--- config.mk ---
export PLATFORM = asap7
export DESIGN_NAME = control_sequencer_flat
export DESIGN_NICKNAME = d
export VERILOG_FILES = /design/src/rtl/control_sequencer_if.sv /design/src/rtl/control_sequencer.sv /design/src/flat_wrapper.sv
export SDC_FILE = /design/constraint.sdc
export NUM_CORES = 1
export LEC_CHECK = 0
export ABC_AREA = 1
export BUFFER_PORTS_ARGS = -buffer_cell BUFx3_ASAP7_75t_R
export CORE_MARGIN = 1
export CORE_UTILIZATION = 50
export CORNER = TC
export CTS_CLUSTER_SIZE = 8
export DETAILED_ROUTE_END_ITERATION = 12
export PLACE_DENSITY = 0.75
export SLEW_MARGIN = 20
export SYNTH_ARGS = -nofsm -noshare
export SYNTH_HDL_FRONTEND = slang
export SYNTH_SLANG_ARGS = --single-unit
--- constraint.sdc ---
# times in ps, capacitances in fF
create_clock -name clock -period 245 [get_ports clock]
set_clock_uncertainty 10 [all_clocks]
set_input_delay 36.75 -clock clock [delete_from_list [all_inputs] [get_ports clock]]
set_output_delay 36.75 -clock clock [all_outputs]
set_load 0.5 [all_outputs]
--- src/rtl/control_sequencer_if.sv ---
// Instruction handshake bundle between an instruction source and control_sequencer.
//   instr        16-bit word {op[15:12], dst[11:10], src[9:8], imm[7:0]}
//   instr_valid  source holds a valid word (must stay stable until accepted)
//   instr_ready  sequencer accepts the word this cycle
// master: instruction source, slave: sequencer.
interface control_sequencer_if;
  logic [15:0] instr;
  logic        instr_valid;
  logic        instr_ready;

  modport master (output instr, output instr_valid, input instr_ready);
  modport slave  (input instr, input instr_valid, output instr_ready);
endinterface

--- src/rtl/control_sequencer.sv ---
// control_sequencer: decodes 16-bit instruction words into timed DP control
// strobes with a registered IDLE/E1/E2 state machine.
// Ports:
//   clock, clear_n       clock (rising edge) and async active-low reset
//   in_if (slave)        instr / instr_valid / instr_ready handshake
//   RZout, RAout, RBout  drive Z/A/B onto the DP bus (at most one high)
//   RAin, RBin, RZin     latch the bus (or immediate) into A/B/Z
//   AddImmediate         adder addend, nonzero only with the ADDI E1 RZin
//   RegisterAImmediate   A load value, nonzero only with the LDI RAin
//   done                 pulse in the final exec cycle of every accepted word
//   illegal              pulse in the exec cycle of a dropped illegal word
//   instr_count          retired-word counter, present only when SEQ_PERF_EN is defined
// Optional feature macro: SEQ_PERF_EN
//
// state | meaning
// IDLE  | no word executing, ready for a new one
// E1    | first exec cycle (only cycle for NOP/LDI/MV/illegal)
// E2    | second exec cycle of ADDI (Z onto bus, write destination)
module control_sequencer #(
  parameter int IMM_W = 8,
  parameter int CNT_W = 16
) (
  input  logic               clock,
  input  logic               clear_n,
  control_sequencer_if.slave in_if,
  output logic               RZout,
  output logic               RAout,
  output logic               RBout,
  output logic               RAin,
  output logic               RBin,
  output logic               RZin,
  output logic [IMM_W-1:0]   AddImmediate,
  output logic [IMM_W-1:0]   RegisterAImmediate,
  output logic               done,
  output logic               illegal
`ifdef SEQ_PERF_EN
  ,
  output logic [CNT_W-1:0]   instr_count
`endif
);

  typedef enum logic [1:0] {IDLE, E1, E2} state_t;

  typedef struct packed {
    logic rz_out;
    logic ra_out;
    logic rb_out;
    logic ra_in;
    logic rb_in;
    logic rz_in;
  } strobe_t;

  localparam logic [3:0] OP_NOP  = 4'd0;
  localparam logic [3:0] OP_LDI  = 4'd1;
  localparam logic [3:0] OP_MV   = 4'd2;
  localparam logic [3:0] OP_ADDI = 4'd3;

  state_t           state_q, state_d;
  logic             addi_q, addi_d;
  logic [1:0]       dst_q, dst_d;
  strobe_t          strb_q, strb_d;
  logic [IMM_W-1:0] add_imm_q, add_imm_d;
  logic [IMM_W-1:0] ra_imm_q, ra_imm_d;
  logic             done_q, done_d;
  logic             illegal_q, illegal_d;

  logic [3:0]       op;
  logic [1:0]       dst, src;
  logic [IMM_W-1:0] imm;
  logic             legal;
  logic             last_cycle;
  logic             accept;

  function automatic strobe_t out_sel(input logic [1:0] code);
    strobe_t s;
    s = '0;
    case (code)
      2'd0:    s.ra_out = 1'b1;
      2'd1:    s.rb_out = 1'b1;
      2'd2:    s.rz_out = 1'b1;
      default: s = '0;
    endcase
    return s;
  endfunction

  function automatic strobe_t in_sel(input logic [1:0] code);
    strobe_t s;
    s = '0;
    case (code)
      2'd0:    s.ra_in = 1'b1;
      2'd1:    s.rb_in = 1'b1;
      2'd2:    s.rz_in = 1'b1;
      default: s = '0;
    endcase
    return s;
  endfunction

  assign op  = in_if.instr[15:12];
  assign dst = in_if.instr[11:10];
  assign src = in_if.instr[9:8];
  assign imm = in_if.instr[IMM_W-1:0];

  // Register code 3 is only illegal in fields the opcode actually uses.
  always_comb begin
    legal = 1'b0;
    case (op)
      OP_NOP, OP_LDI:  legal = 1'b1;
      OP_MV, OP_ADDI:  legal = (dst != 2'd3) && (src != 2'd3);
      default:         legal = 1'b0;
    endcase
  end

  assign last_cycle         = ((state_q == E1) && !addi_q) || (state_q == E2);
  assign in_if.instr_ready  = (state_q == IDLE) || last_cycle;
  assign accept             = in_if.instr_valid && in_if.instr_ready;

  always_ff @(posedge clock or negedge clear_n) begin
    if (!clear_n) begin
      state_q   <= IDLE;
      addi_q    <= 1'b0;
      dst_q     <= '0;
      strb_q    <= '0;
      add_imm_q <= '0;
      ra_imm_q  <= '0;
      done_q    <= 1'b0;
      illegal_q <= 1'b0;
    end else begin
      state_q   <= state_d;
      addi_q    <= addi_d;
      dst_q     <= dst_d;
      strb_q    <= strb_d;
      add_imm_q <= add_imm_d;
      ra_imm_q  <= ra_imm_d;
      done_q    <= done_d;
      illegal_q <= illegal_d;
    end
  end

  always_comb begin
    state_d = IDLE;
    addi_d  = addi_q;
    dst_d   = dst_q;
    if (accept) begin
      state_d = E1;
      addi_d  = legal && (op == OP_ADDI);
      dst_d   = dst;
    end else if ((state_q == E1) && addi_q) begin
      state_d = E2;
    end
  end

  // Outputs are computed one cycle ahead and registered, so strobes for an
  // accepted word appear in the cycle after acceptance.
  always_comb begin
    strb_d    = '0;
    add_imm_d = '0;
    ra_imm_d  = '0;
    done_d    = 1'b0;
    illegal_d = 1'b0;
    if (accept) begin
      if (!legal) begin
        illegal_d = 1'b1;
        done_d    = 1'b1;
      end else begin
        case (op)
          OP_LDI: begin
            strb_d.ra_in = 1'b1;
            ra_imm_d     = imm;
            done_d       = 1'b1;
          end
          OP_MV: begin
            strb_d = out_sel(src) | in_sel(dst);
            done_d = 1'b1;
          end
          OP_ADDI: begin
            strb_d       = out_sel(src);
            strb_d.rz_in = 1'b1;
            add_imm_d    = imm;
          end
          default: done_d = 1'b1;
        endcase
      end
    end else if ((state_q == E1) && addi_q) begin
      strb_d        = in_sel(dst_q);
      strb_d.rz_out = 1'b1;
      done_d        = 1'b1;
    end
  end

  assign RZout              = strb_q.rz_out;
  assign RAout              = strb_q.ra_out;
  assign RBout              = strb_q.rb_out;
  assign RAin               = strb_q.ra_in;
  assign RBin               = strb_q.rb_in;
  assign RZin               = strb_q.rz_in;
  assign AddImmediate       = add_imm_q;
  assign RegisterAImmediate = ra_imm_q;
  assign done               = done_q;
  assign illegal            = illegal_q;

`ifdef SEQ_PERF_EN
  logic [CNT_W-1:0] count_q, count_d;

  // Counts in the cycle after the done pulse; wraps naturally.
  always_comb begin
    count_d = count_q + (done_q ? CNT_W'(1) : CNT_W'(0));
  end

  always_ff @(posedge clock or negedge clear_n) begin
    if (!clear_n) count_q <= '0;
    else          count_q <= count_d;
  end

  assign instr_count = count_q;
`endif

endmodule
--- src/flat_wrapper.sv ---
// flat-port wrapper written by rule: the top's interface ports become plain ports
module control_sequencer_flat 
#(
  parameter int IMM_W = 8,
  parameter int CNT_W = 16
)
  (clock, clear_n, RZout, RAout, RBout, RAin, RBin, RZin, AddImmediate, RegisterAImmediate, done, illegal, in_if_instr, in_if_instr_valid, in_if_instr_ready);
  control_sequencer_if in_if_i ();
  input  logic clock;
  input  logic clear_n;
  output logic RZout;
  output logic RAout;
  output logic RBout;
  output logic RAin;
  output logic RBin;
  output logic RZin;
  output logic [IMM_W-1:0] AddImmediate;
  output logic [IMM_W-1:0] RegisterAImmediate;
  output logic done;
  output logic illegal;
  input wire logic [$bits(in_if_i.instr)-1:0] in_if_instr;
  input wire logic [$bits(in_if_i.instr_valid)-1:0] in_if_instr_valid;
  output wire logic [$bits(in_if_i.instr_ready)-1:0] in_if_instr_ready;
  assign in_if_i.instr = in_if_instr;
  assign in_if_i.instr_valid = in_if_instr_valid;
  assign in_if_instr_ready = in_if_i.instr_ready;
  control_sequencer #(.IMM_W(IMM_W), .CNT_W(CNT_W)) u_core (.clock(clock), .clear_n(clear_n), .in_if(in_if_i), .RZout(RZout), .RAout(RAout), .RBout(RBout), .RAin(RAin), .RBin(RBin), .RZin(RZin), .AddImmediate(AddImmediate), .RegisterAImmediate(RegisterAImmediate), .done(done), .illegal(illegal));
endmodule
# ---- After elaboration in Yosys (flattened, before gate mapping)
# Cells that the tools add are included.
dict set report classes {
  eq_ne 13
  muxes 51
  bitwise 1
  reduce_logical 15
}
# op count
set ops {}
lappend ops {{two-way mux 8 bit} 6}
lappend ops {{two-way mux 1 bit} 33}
lappend ops {{two-way mux 6 bit} 3}
lappend ops {{two-way mux 3 bit} 3}
lappend ops {{equality test 2 x 1 -> 1 bit (second input constant)} 4}
lappend ops {{equality test 2 bit (second input constant)} 4}
lappend ops {{equality test 4 x 2 -> 1 bit (second input constant)} 2}
lappend ops {{zero test 2 bit} 4}
lappend ops {{bitwise OR 6 bit} 1}
lappend ops {{one-hot mux 3 bit (2 select lines)} 1}
lappend ops {{logical AND 1 bit} 5}
lappend ops {{equality test 4 x 1 -> 1 bit (second input constant)} 1}
lappend ops {{zero test 4 bit} 1}
lappend ops {{two-way mux 2 bit} 2}
lappend ops {{inequality test 2 bit (second input constant)} 2}
lappend ops {{one-hot mux 1 bit (2 select lines)} 2}
lappend ops {{one-hot mux 2 bit (2 select lines)} 1}
lappend ops {{OR reduction 2 bit} 2}
lappend ops {{logical OR 1 bit} 2}
lappend ops {{zero test 1 bit} 1}
dict set report totals {
  register_bits 29
  inputBits 19
  output_inout_bits 25
  wordCells 93
}

# ---- Logic depth before layout (Yosys ltp)
# Gate-level depths: netlist (run 1).
dict set report logic_depth {
  ltp_word 10
  mapped_depth 6
  depth_no_buf 6
}

# ---- Worst setup path after synthesis (run 1)
# OpenSTA, ideal clock, no wires.
dict set report synth_timing {
  path_kind {reg2reg}
  startpoint {reg u_core.addi_q}
  endpoint {reg u_core.dst_q[1]}
  setup_time_ps 28.5
  t_arrival_ps 165.2
  required_ps 206.5
  setup_slack_ps 41.3
  stages_incl_launch_ff 6
  path_buffers 2
  synth_period_minus_slack_ps 203.7
  path_cell_list {DFFASRHQNx1 > AND2x4 > OA21x2 > BUFx12f > BUFx12f > OAI21x1}
}
dict set report synth_via {
  elab_chain_len 5
}
# element line_no
set synth_rtl {}
lappend synth_rtl {{from (decl)} control_sequencer.sv:59} ;# logic addi_q, addi_d;
lappend synth_rtl {{from (signal assigned)} control_sequencer.sv:129} ;# addi_q <= addi_d;
lappend synth_rtl {{zero test 1 bit} control_sequencer.sv:113} ;# assign last_cycle = ((state_q == E1) && !addi_q) || (state_q == E2);
lappend synth_rtl {{logical AND 1 bit} control_sequencer.sv:113}
lappend synth_rtl {{logical OR 1 bit} control_sequencer.sv:113}
lappend synth_rtl {{logical OR 1 bit} control_sequencer.sv:114} ;# assign in_if.instr_ready = (state_q == IDLE) || last_cycle;
lappend synth_rtl {{logical AND 1 bit} control_sequencer.sv:115} ;# assign accept = in_if.instr_valid && in_if.instr_ready;
lappend synth_rtl {{net u_core.accept} control_sequencer.sv:72} ;# logic accept;
lappend synth_rtl {{to (signal assigned)} control_sequencer.sv:130} ;# dst_q <= dst_d;
lappend synth_rtl {{to (decl)} control_sequencer.sv:60} ;# logic [1:0] dst_q, dst_d;
# The timed path passes the listed nets, and every way through them passes these cells.
# A chain may end at the register's enable or synchronous reset.

==> results of run 1 <==
[worst reg2reg max path: stages, from the launching register on]
cell and delay, ps:
DFFASRHQNx1 67, AND2x4 27, OA21x2 25, BUFx6f 27
NAND2x2 55, NOR2x1 20
[per-layer routing]
metal  share of wire  wire, um  GRT usage  vias to the layer above
M4              0.11        38    0.03721                       28
M2              0.32       111     0.1280                      694
M5             0.069        24    0.03529                        0
M7                 0         0          0                        -
M1                 -         -          -                      553
M6                 0         0          0                        0
M3              0.50       176     0.1390                       79
[worst max-delay path by stage]
| stage | end | slack, ps | cells past startpoint |
|---|---|---|---|
| floorplan | u_core.dst_q[1]$_DFFE_PN0P_ | 41 | 5 |
| global placement | u_core.RAin$_DFF_PN0_ | 33 | 5 |
| detailed placement | u_core.RZin$_DFF_PN0_ | 29 | 5 |
| CTS | in_if_instr_ready | 20 | 4 |
| global route | in_if_instr_ready | 13 | 4 |
| finish | u_core.RAout$_DFF_PN0_ | 9 | 5 |
[state kept, by name, summed over array words and instances (netlist names)]
register                   cells
u_core.AddImmediate            8
u_core.RAin                    1
u_core.RAout                   1
u_core.RBin                    1
u_core.RBout                   1
u_core.RZin                    1
u_core.RZout                   1
u_core.RegisterAImmediate      8
u_core.addi_q                  1
u_core.done                    1
u_core.dst_q                   2
u_core.illegal                 1
u_core.state_q                 2
[cell families after synthesis]
logic type | after synthesis
AO/OA/AOI/OAI | 12
buffers and inverters | 40
flip-flops | 29
other | 1
AND/OR/NAND/NOR | 57
[cells in the final DEF (no fill, tap or decap)]
cell type / netlist / layout
NAND2x2: 3 / 3
BUFx6f: 0 / 1
AND2x4: 1 / 1
OA21x2: 1 / 1
OR4x1: 2 / 2
TIEHIx1: 1 / 29
AND3x1: 5 / 5
DFFASRHQNx1: 29 / 29
NAND3x2: 1 / 1
BUFx8: 0 / 1
AOI21x1: 3 / 3
INVx3: 1 / 1
OAI21x1: 7 / 7
NOR2x2: 1 / 1
AND3x4: 1 / 1
BUFx3: 0 / 43
NOR2x1: 18 / 18
NAND3x1: 3 / 3
BUFx2: 1 / 21
INVx1: 35 / 35
NAND2x1: 17 / 17
AO21x1: 1 / 1
AND3x2: 3 / 3
AND2x2: 2 / 2
[final cells by class]
class / count / area [um2] / area share
Clock buffer: 7 / 0.6124 / 0.02182
Timing Repair Buffer: 59 / 5.001 / 0.1782
Inverter: 36 / 1.604 / 0.05714
Multi-Input combinational cell: 69 / 7.246 / 0.2582
Sequential cell: 29 / 10.99 / 0.3917
Tap cell: 46 / 1.341 / 0.04779
Tie cell: 29 / 1.268 / 0.04519
[per-stage QoR]
stage          total power [mW]  area (um2)  utilization  setup slack, ps
2_1_floorplan            0.1480       21.97            -            41.34
3_3_place_gp             0.1613       26.36       0.6662            32.69
3_5_place_dp             0.1622       26.36       0.6662            28.61
4_1_cts                  0.2478       28.07       0.7093            19.69
5_1_grt                  0.2552       28.07       0.7093            12.63
6_report                 0.2460       28.07       0.7093            9.024
[power breakdown]
part	internal (mW)	switching [mW]
combinational	0.0265	0.0361
sequential	0.0953	0.00539
clock	0.0383	0.0445
[timing repair]
| item | CTS | global route |
|---|---|---|
| gates resized for setup | 0 | 0 |
| endpoints found under the hold margin | 48 | 0 |
| hold buffers | 15 | 0 |
==> flow_summary.yaml, run 1 <==
yosys:
  yosys_register_bits: 29
  synth_simple_gate_area_frac: 0.2839
  synth_top_cell_by_area: "DFFASRHQNx1"
  synth_area_um2: 20.75
  synth-compound-area-share: 0.06535
  synth_area_leaders: "DFFASRHQNx1, NOR2x1, INVx1"
  netlist_top_cells_count: "INVx1, DFFASRHQNx1, NOR2x1, NAND2x1, OAI21x1"
  synth-xor-area-share: 0
  avgSynthCellArea_um2: 0.1493
  yosysMostFrequentCell: "INVx1"
  synth_cells: 139
  ys_types: 22
  synth-warning-count: 1
  synth_ff_type: "DFFASRHQNx1"
  synth_top_area_frac: 0.5299
  synth_comb_area_leader: "simple AND/OR/NAND/NOR gates"
  yosys.area_share.adder: 0
  synth-seq-area-share: 0.5299
  synthArstFlopShare: 1.000
worst_setup_path:
  critical_path_arrival_ps: 268
  critPathTopFamily: "simple AND/OR/NAND/NOR gates"
  path_cells: "AND2x4 > OA21x2 > BUFx6f > NAND2x2 > NOR2x1"
  path_class: "register to register"
  r2r-start: "u_core.addi_q$_DFFE_PN0P_"
  cp_max_fo: 26
  critPathLaunch: "u_core.addi_q$_DFFE_PN0P_"
  crit_required_ps: 277
  cp-start-kind: "register"
  rrSetupSlack_ps: 9
  r2r_cells: 5
  cp_slowest_cell: "DFFASRHQNx1"
  r2r_end: "u_core.RAout$_DFF_PN0_"
  critPathBufInv: 1
  crit_path_end_kind: "register"
  slowest_delay_ps: 67
timing:
  grt_setup_unrepaired: "false"
  clock.fmax_mhz: 4238
  setup_viol: 0
  slew_violations: 0
  fin_hold_ws_ps: 3.115
  tns_ps: 0
  relSlewSlack: 0.6735
  worst_pin_slew_ps: 104.5
  hold_viol_final: 0
  period_needed_ps: 236.0
  post-route-period-util: 0.9632
final_layout:
  area_growth_pct: 35.28
  fin_nets: 248
  drive_gt1_frac: 0.3493
  stdcell_count: 275
  antenna_cells: 0
  num-fill-cells: 222
clock_network:
  root_buffer: "BUFx2"
  cts_htree_levels: 2
  cts_setup_buffers: 0
  clk_latency_ps: 49
  cts_buffers: 5
  clkSinkCount: 29
  clkSlewWorstSetupHoldPaths_ps: 26
  cts_buffer_depth: 2
  tritoncts: "built"
place:
  port_buffers: 43
  dpl.cell_count: 253
  dp.final_hpwl_um: 266.3
  globalplace.congestion: 0.4752
die:
  die_area_um2: 71.25
  rows: 23
  core_area_um2: 39.57
  fp.dieH_um: 8.441
  start_util: 0.5243
  die_w_um: 8.441
  num_io_pins: 44
routing:
  ant_nets: 0
  drt_first_pass_iters: 2
  wl_per_cell_um: 1.273
  via_per_inst: 4.924
  drtIter0Drc: 25
  num_vias: 1354
  drc: 0
  routed_wl_um: 350
power:
  power_density_nw_per_um2: 8766
  leakagePower_nw: 19.63
  ir_drop_v: 0.003172
job:
  drv_cap: 0
min_path:
  hp-start: "in_if_instr[9]"
  hp-class: "input port to register"
  min_to: "u_core.RBout$_DFF_PN0_"
  hold_depth: 3
global_routing:
  grt_max_degree: 27
  overflow: 0
  grt_pass1_vias: 1379
  grt_pass1_wl_um: 594
  track_usage: 0.06859
outcome:
  outcome: "finished, final reports clean"
(Power assumes the default switching activity.)
==> run 2, diff against run 1 <==
BUFFER_PORTS_ARGS = -buffer_cell BUFx2_ASAP7_75t_R   (was -buffer_cell BUFx3_ASAP7_75t_R)
==> run 2 against run 1 <==
Effect of this change:
- hold slack improved by 1.9 ps
- final area decreased by 3.1%
- sequential cell count did not move
- combinational power is 7.0% lower
- register-to-register slack gained 13 ps
- via count shrank 0.66%
==> flow_summary.yaml, run 2 (synthesized netlist as in run 1, its figures left out) <==
final_layout:
  final_common_cell: "BUFx2"
  final_util: 0.6875
  drive_gt1_frac: 0.3407
  antenna_cells: 0
  fin_nets: 245
  area_growth_pct: 31.13
  mostFrequentLayoutCells: "BUFx2, INVx1, DFFASRHQNx1, TIEHIx1, NOR2x1"
  stdcell_area_um2: 27.21
place:
  port_buffers: 43
  place_area_um2: 25.76
  globalplace.congestion: 0.4710
  dp.final_hpwl_um: 267.9
die:
  core_area_um2: 39.57
  num_io_pins: 44
  rows: 23
  die_area_um2: 71.25
  start_util: 0.5243
  die_w_um: 8.441
  fp.dieH_um: 8.441
power:
  swShare: 0.3601
  p_clk_frac: 0.353
  seq_power_share: 0.410
  p_int_mw: 0.1571
  ir_drop_v: 0.003300
  power_density_nw_per_um2: 9024
  p_sw_mw: 0.08840
  leakagePower_nw: 17.29
  comb_power_share: 0.237
timing:
  grt_setup_unrepaired: "false"
  clock.fmax_mhz: 4395
  post-route-period-util: 0.9286
  setup_viol: 0
  fin_hold_ws_ps: 5.032
  relSlewSlack: 0.5894
  worst_pin_slew_ps: 131.4
  period_needed_ps: 227.5
  slew_violations: 0
  tns_ps: 0
  hold_viol_final: 0
global_routing:
  track_usage: 0.06624
  grt_pass1_wl_um: 575
  grt_max_degree: 30
  overflow: 0
  grt_pass1_vias: 1369
worst_setup_path:
  path_class: "register to output pin"
  cp-start-kind: "register"
  crit_path_end_kind: "output pin"
  critical_path_arrival_ps: 181
  r2r_cells: 4
  crit_required_ps: 198
  cp_max_fo: 2
clock_network:
  clkSlewWorstSetupHoldPaths_ps: 28
  cts_setup_buffers: 0
  clk_latency_ps: 49
  cts_buffer_depth: 2
  clkSinkCount: 29
  cts_htree_levels: 2
  cts_buffers: 5
  tritoncts: "built"
  root_buffer: "BUFx2"
  ctsResizeCount: 0
routing:
  drc: 0
  wl_per_cell_um: 1.254
  ant_nets: 0
  drt_first_pass_iters: 1
  drtIter0Drc: 0
  routed_wl_um: 341
  via_per_inst: 4.945
  num_vias: 1345
outcome:
  outcome: "finished, final reports clean"
min_path:
  hp-class: "input port to register"
  hold_depth: 3
job:
  drv_cap: 0
==> run 2: cell types whose count changed in the layout (fill, tap and decap cells not counted), sizes merged <==
cell  before  now
INV       36   37
BUF       66   62
==> run 2: path summary, 6_finish.rpt <==
check / from / end / slack, ps
setup / recovery: u_core.addi_q$_DFFE_PN0P_ / in_if_instr_ready / 17
hold / removal: in_if_instr[9] / u_core.RBout$_DFF_PN0_ / 5
setup reg to reg: u_core.addi_q$_DFFE_PN0P_ / u_core.RegisterAImmediate[6]$_DFF_PN0_ / 23
hold reg to reg: u_core.dst_q[1]$_DFFE_PN0P_ / u_core.dst_q[1]$_DFFE_PN0P_ / 54
max in group asynchronous: clear_n / u_core.AddImmediate[1]$_DFF_PN0_ / 182
min in group asynchronous: clear_n / u_core.RegisterAImmediate[3]$_DFF_PN0_ / 6
==> run 2: area by class of cell <==
type	count	area, um2
Tap cell	46	1.341
Tie cell	29	1.268
Timing Repair Buffer	56	4.112
Fill cell	210	12.36
Clock inverter	1	0.07290
Multi-Input combinational cell	69	7.246
Clock buffer	6	0.5686
Inverter	36	1.604
Sequential cell	29	10.99
==> run 2: worst max-delay path, stage by stage, from the launching register on <==
cell and delay [ps]:
DFFASRHQNx1 68, AND2x4 27, NOR2x1 9, INVx1 8
BUFx2 18
==> run 2: power groups by stage <==
stage / clock (mW) / sequential, mW / combinational (mW)
6_report: 0.0866 / 0.101 / 0.0582
2_1_floorplan: 0 / 0.103 / 0.0449
5_1_grt: 0.0923 / 0.101 / 0.0617
3_5_place_dp: 0 / 0.104 / 0.0554
3_3_place_gp: 0 / 0.103 / 0.0545
4_1_cts: 0.0874 / 0.101 / 0.0582
==> run 2: through the flow <==
| stage | power (mW) | setup slack, ps | std cells |
|---|---|---|---|
| 4_1_cts | 0.2465 | 15.41 | 271 |
| 6_report | 0.2455 | 17.49 | 272 |
| 2_1_floorplan | 0.1480 | 41.34 | 167 |
| 3_5_place_dp | 0.1592 | 25.67 | 254 |
| 5_1_grt | 0.2551 | 9.998 | 272 |
| 3_3_place_gp | 0.1580 | 31.79 | 254 |
==> run 2: repair_timing <==
action,4_1_cts,5_1_grt
endpoints found under the hold margin,45,1
hold buffers,10,1
setup endpoints to repair,0,0
==> run 2: per-layer routing <==
metal / routed length [um] / part of all wire / global-route usage
M7: 0 / 0 / 0
M3: 179 / 0.52 / 0.1403
M5: 17 / 0.050 / 0.02899
M2: 111 / 0.33 / 0.1216
M6: 0 / 0 / 0
M4: 33 / 0.097 / 0.03481
==> run 3, diff against run 2 <==
ABC_AREA = 0   (was 1)
PLACE_DENSITY = 0.77   (was 0.75)
==> run 3 against run 2 <==
Effect of this change:
- via count decreased by 3.6%
- area after synthesis decreased by 16%
- highest routed layer unchanged
- first-iteration DRC count increased by 25
- clock power increased by 28%
- synthesized cell count decreased by 19%
- critical path depth decreased by 1
==> flow_summary.yaml, run 3 <==
timing:
  slew_violations: 0
  post-route-period-util: 0.9725
  setup_viol: 0
  grt_setup_unrepaired: "false"
  hold_viol_final: 0
  clock.fmax_mhz: 4197
  tns_ps: 0
  worst_pin_slew_ps: 122.3
  worst_slack_ps: 6.739
  period_needed_ps: 238.3
  relSlewSlack: 0.6177
worst_setup_path:
  critPathLaunch: "u_core.addi_q$_DFFE_PN0P_"
  cp_max_fo: 3
  r2r_cells: 5
  path_class: "register to output pin"
  r2r-start: "u_core.addi_q$_DFFE_PN0P_"
  crit_path_end_kind: "output pin"
  rrSetupSlack_ps: 15
  crit_required_ps: 198
  critical_path_arrival_ps: 192
  cp-start-kind: "register"
  r2r_end: "u_core.AddImmediate[6]$_DFF_PN0_"
final_layout:
  num-fill-cells: 183
  area_growth_pct: 42.13
  mostFrequentLayoutCells: "BUFx2, INVx1, DFFASRHQNx1, TIEHIx1, AND2x2"
  drive_gt1_frac: 0.4537
  final_common_cell: "BUFx2"
  fin_nets: 223
  final_util: 0.7457
  antenna_cells: 0
clock_network:
  tritoncts: "built"
  cts_buffers: 5
  root_buffer: "BUFx2"
  clkSlewWorstSetupHoldPaths_ps: 28
  cts_htree_levels: 2
  cts_buffer_depth: 2
  clkSinkCount: 29
  clk_latency_ps: 50
min_path:
  min_to: "u_core.state_q[0]$_DFF_PN0_"
  hold_depth: 3
  hp-start: "in_if_instr_valid"
  hp-class: "input port to register"
routing:
  routed_wl_um: 337
  dr_wl_m4_um: 43
  wl_per_cell_um: 1.364
  drc: 0
  route.m3.wl_um: 170
  wl_m2_um: 98
  via_per_inst: 5.251
  num_vias: 1297
  ant_nets: 0
  drtIter0Drc: 25
  drt_first_pass_iters: 3
yosys:
  synth_cells: 113
  synth_area_um2: 17.51
  netlist_top_cells_count: "INVx1, DFFASRHQNx1, AND2x2, AND3x2, AO21x1"
  synth_top_cell_by_area: "DFFASRHQNx1"
  ys_types: 23
  synth-warning-count: 1
  synth_ff_type: "DFFASRHQNx1"
  synthArstFlopShare: 1.000
  synth_area_leaders: "DFFASRHQNx1, INVx1, AND3x2"
  synth-seq-area-share: 0.6278
  yosys_register_bits: 29
  synth_top_area_frac: 0.6278
  yosysMostFrequentCell: "INVx1"
  avgSynthCellArea_um2: 0.1550
power:
  p_sw_mw: 0.06681
  p_clk_frac: 0.479
  ir_drop_v: 0.007574
  finalPower_mw: 0.2325
  comb_power_share: 0.142
  p_int_mw: 0.1656
  seq_power_share: 0.379
  power_density_nw_per_um2: 9341
  swShare: 0.2874
  leakagePower_nw: 17.49
global_routing:
  grt_max_degree: 30
  track_usage: 0.07169
  overflow: 0
  grt_pass1_vias: 1279
  grt_pass1_wl_um: 545
die:
  rows: 21
  start_util: 0.5247
  core_area_um2: 33.37
  die_w_um: 7.917
  num_io_pins: 44
  die_area_um2: 62.68
  fp.dieH_um: 7.917
place:
  place_ws_ps: 7.754
  port_buffers: 43
  globalplace.congestion: 0.4979
  dp.final_hpwl_um: 242.8
job:
  drv_cap: 0
outcome:
  outcome: "finished, final reports clean"
run 3: repair_timing:
action / 4_1_cts / 5_1_grt
endpoints found under the setup margin: 0 / 11
resized for setup: 0 / 1
setup buffers: 0 / 2
endpoints found under the hold margin: 46 / 2
hold buffers: 10 / 2
run 3: layout make-up:
cell class | instances | area (um2) | share of cell area
flip-flops and latches | 29 | 10.99 | 0.4417
multi-input cells | 45 | 4.534 | 0.1822
repair buffers | 59 | 4.359 | 0.1752
inverters | 35 | 1.589 | 0.06385
tie cells | 29 | 1.268 | 0.05097
well taps | 42 | 1.225 | 0.04921
clock buffers | 8 | 0.9185 | 0.03691
run 3: how the worst max path moves through the flow:
stage,to
after floorplan,u_core.RAout$_DFF_PN0_
after global placement,u_core.AddImmediate[1]$_DFF_PN0_
after detailed placement,u_core.RZin$_DFF_PN0_
after CTS,u_core.RAout$_DFF_PN0_
after global routing,in_if_instr_ready
final,in_if_instr_ready
run 3: cells by family after synthesis:
kind of cell    synth area share
compound gates           0.09242
flops                     0.6278
simple gates              0.1599
buf+inv                   0.1174
other cells             0.002498
run 3: through the flow:
stage          std cells  cell area, um2  hold WS (ps)
2_1_floorplan        141           18.74         5.587
5_1_grt              247           24.89         1.019
3_3_place_gp         224           22.80         48.82
3_5_place_dp         224           22.80         49.08
6_report             247           24.89         3.380
4_1_cts              242           24.45        0.3252
run 3: critical path, cell delays in order, from the launching register on:
cell and delay [ps]:
DFFASRHQNx1 66, AO21x2 35, BUFx3 22, BUFx2 18
run 3: power groups by stage:
stage / Combinational, mW / Sequential (mW) / Clock, mW
floorplan: 0.0156 / 0.0907 / 0
global placement: 0.0279 / 0.0909 / 0
detailed placement: 0.0283 / 0.0909 / 0
CTS: 0.0312 / 0.0881 / 0.111
global route: 0.0350 / 0.0883 / 0.116
finish: 0.0330 / 0.0881 / 0.111
run 3: per-layer routing:
layer  track usage  vias to the layer above  part of all wire
M1               -                      497                 -
M2          0.1252                      670              0.29
M3          0.1543                       99              0.50
M4         0.03512                       31              0.13
M5         0.03857                        0             0.074
M6               0                        0                 0
M7               0                        -                 0
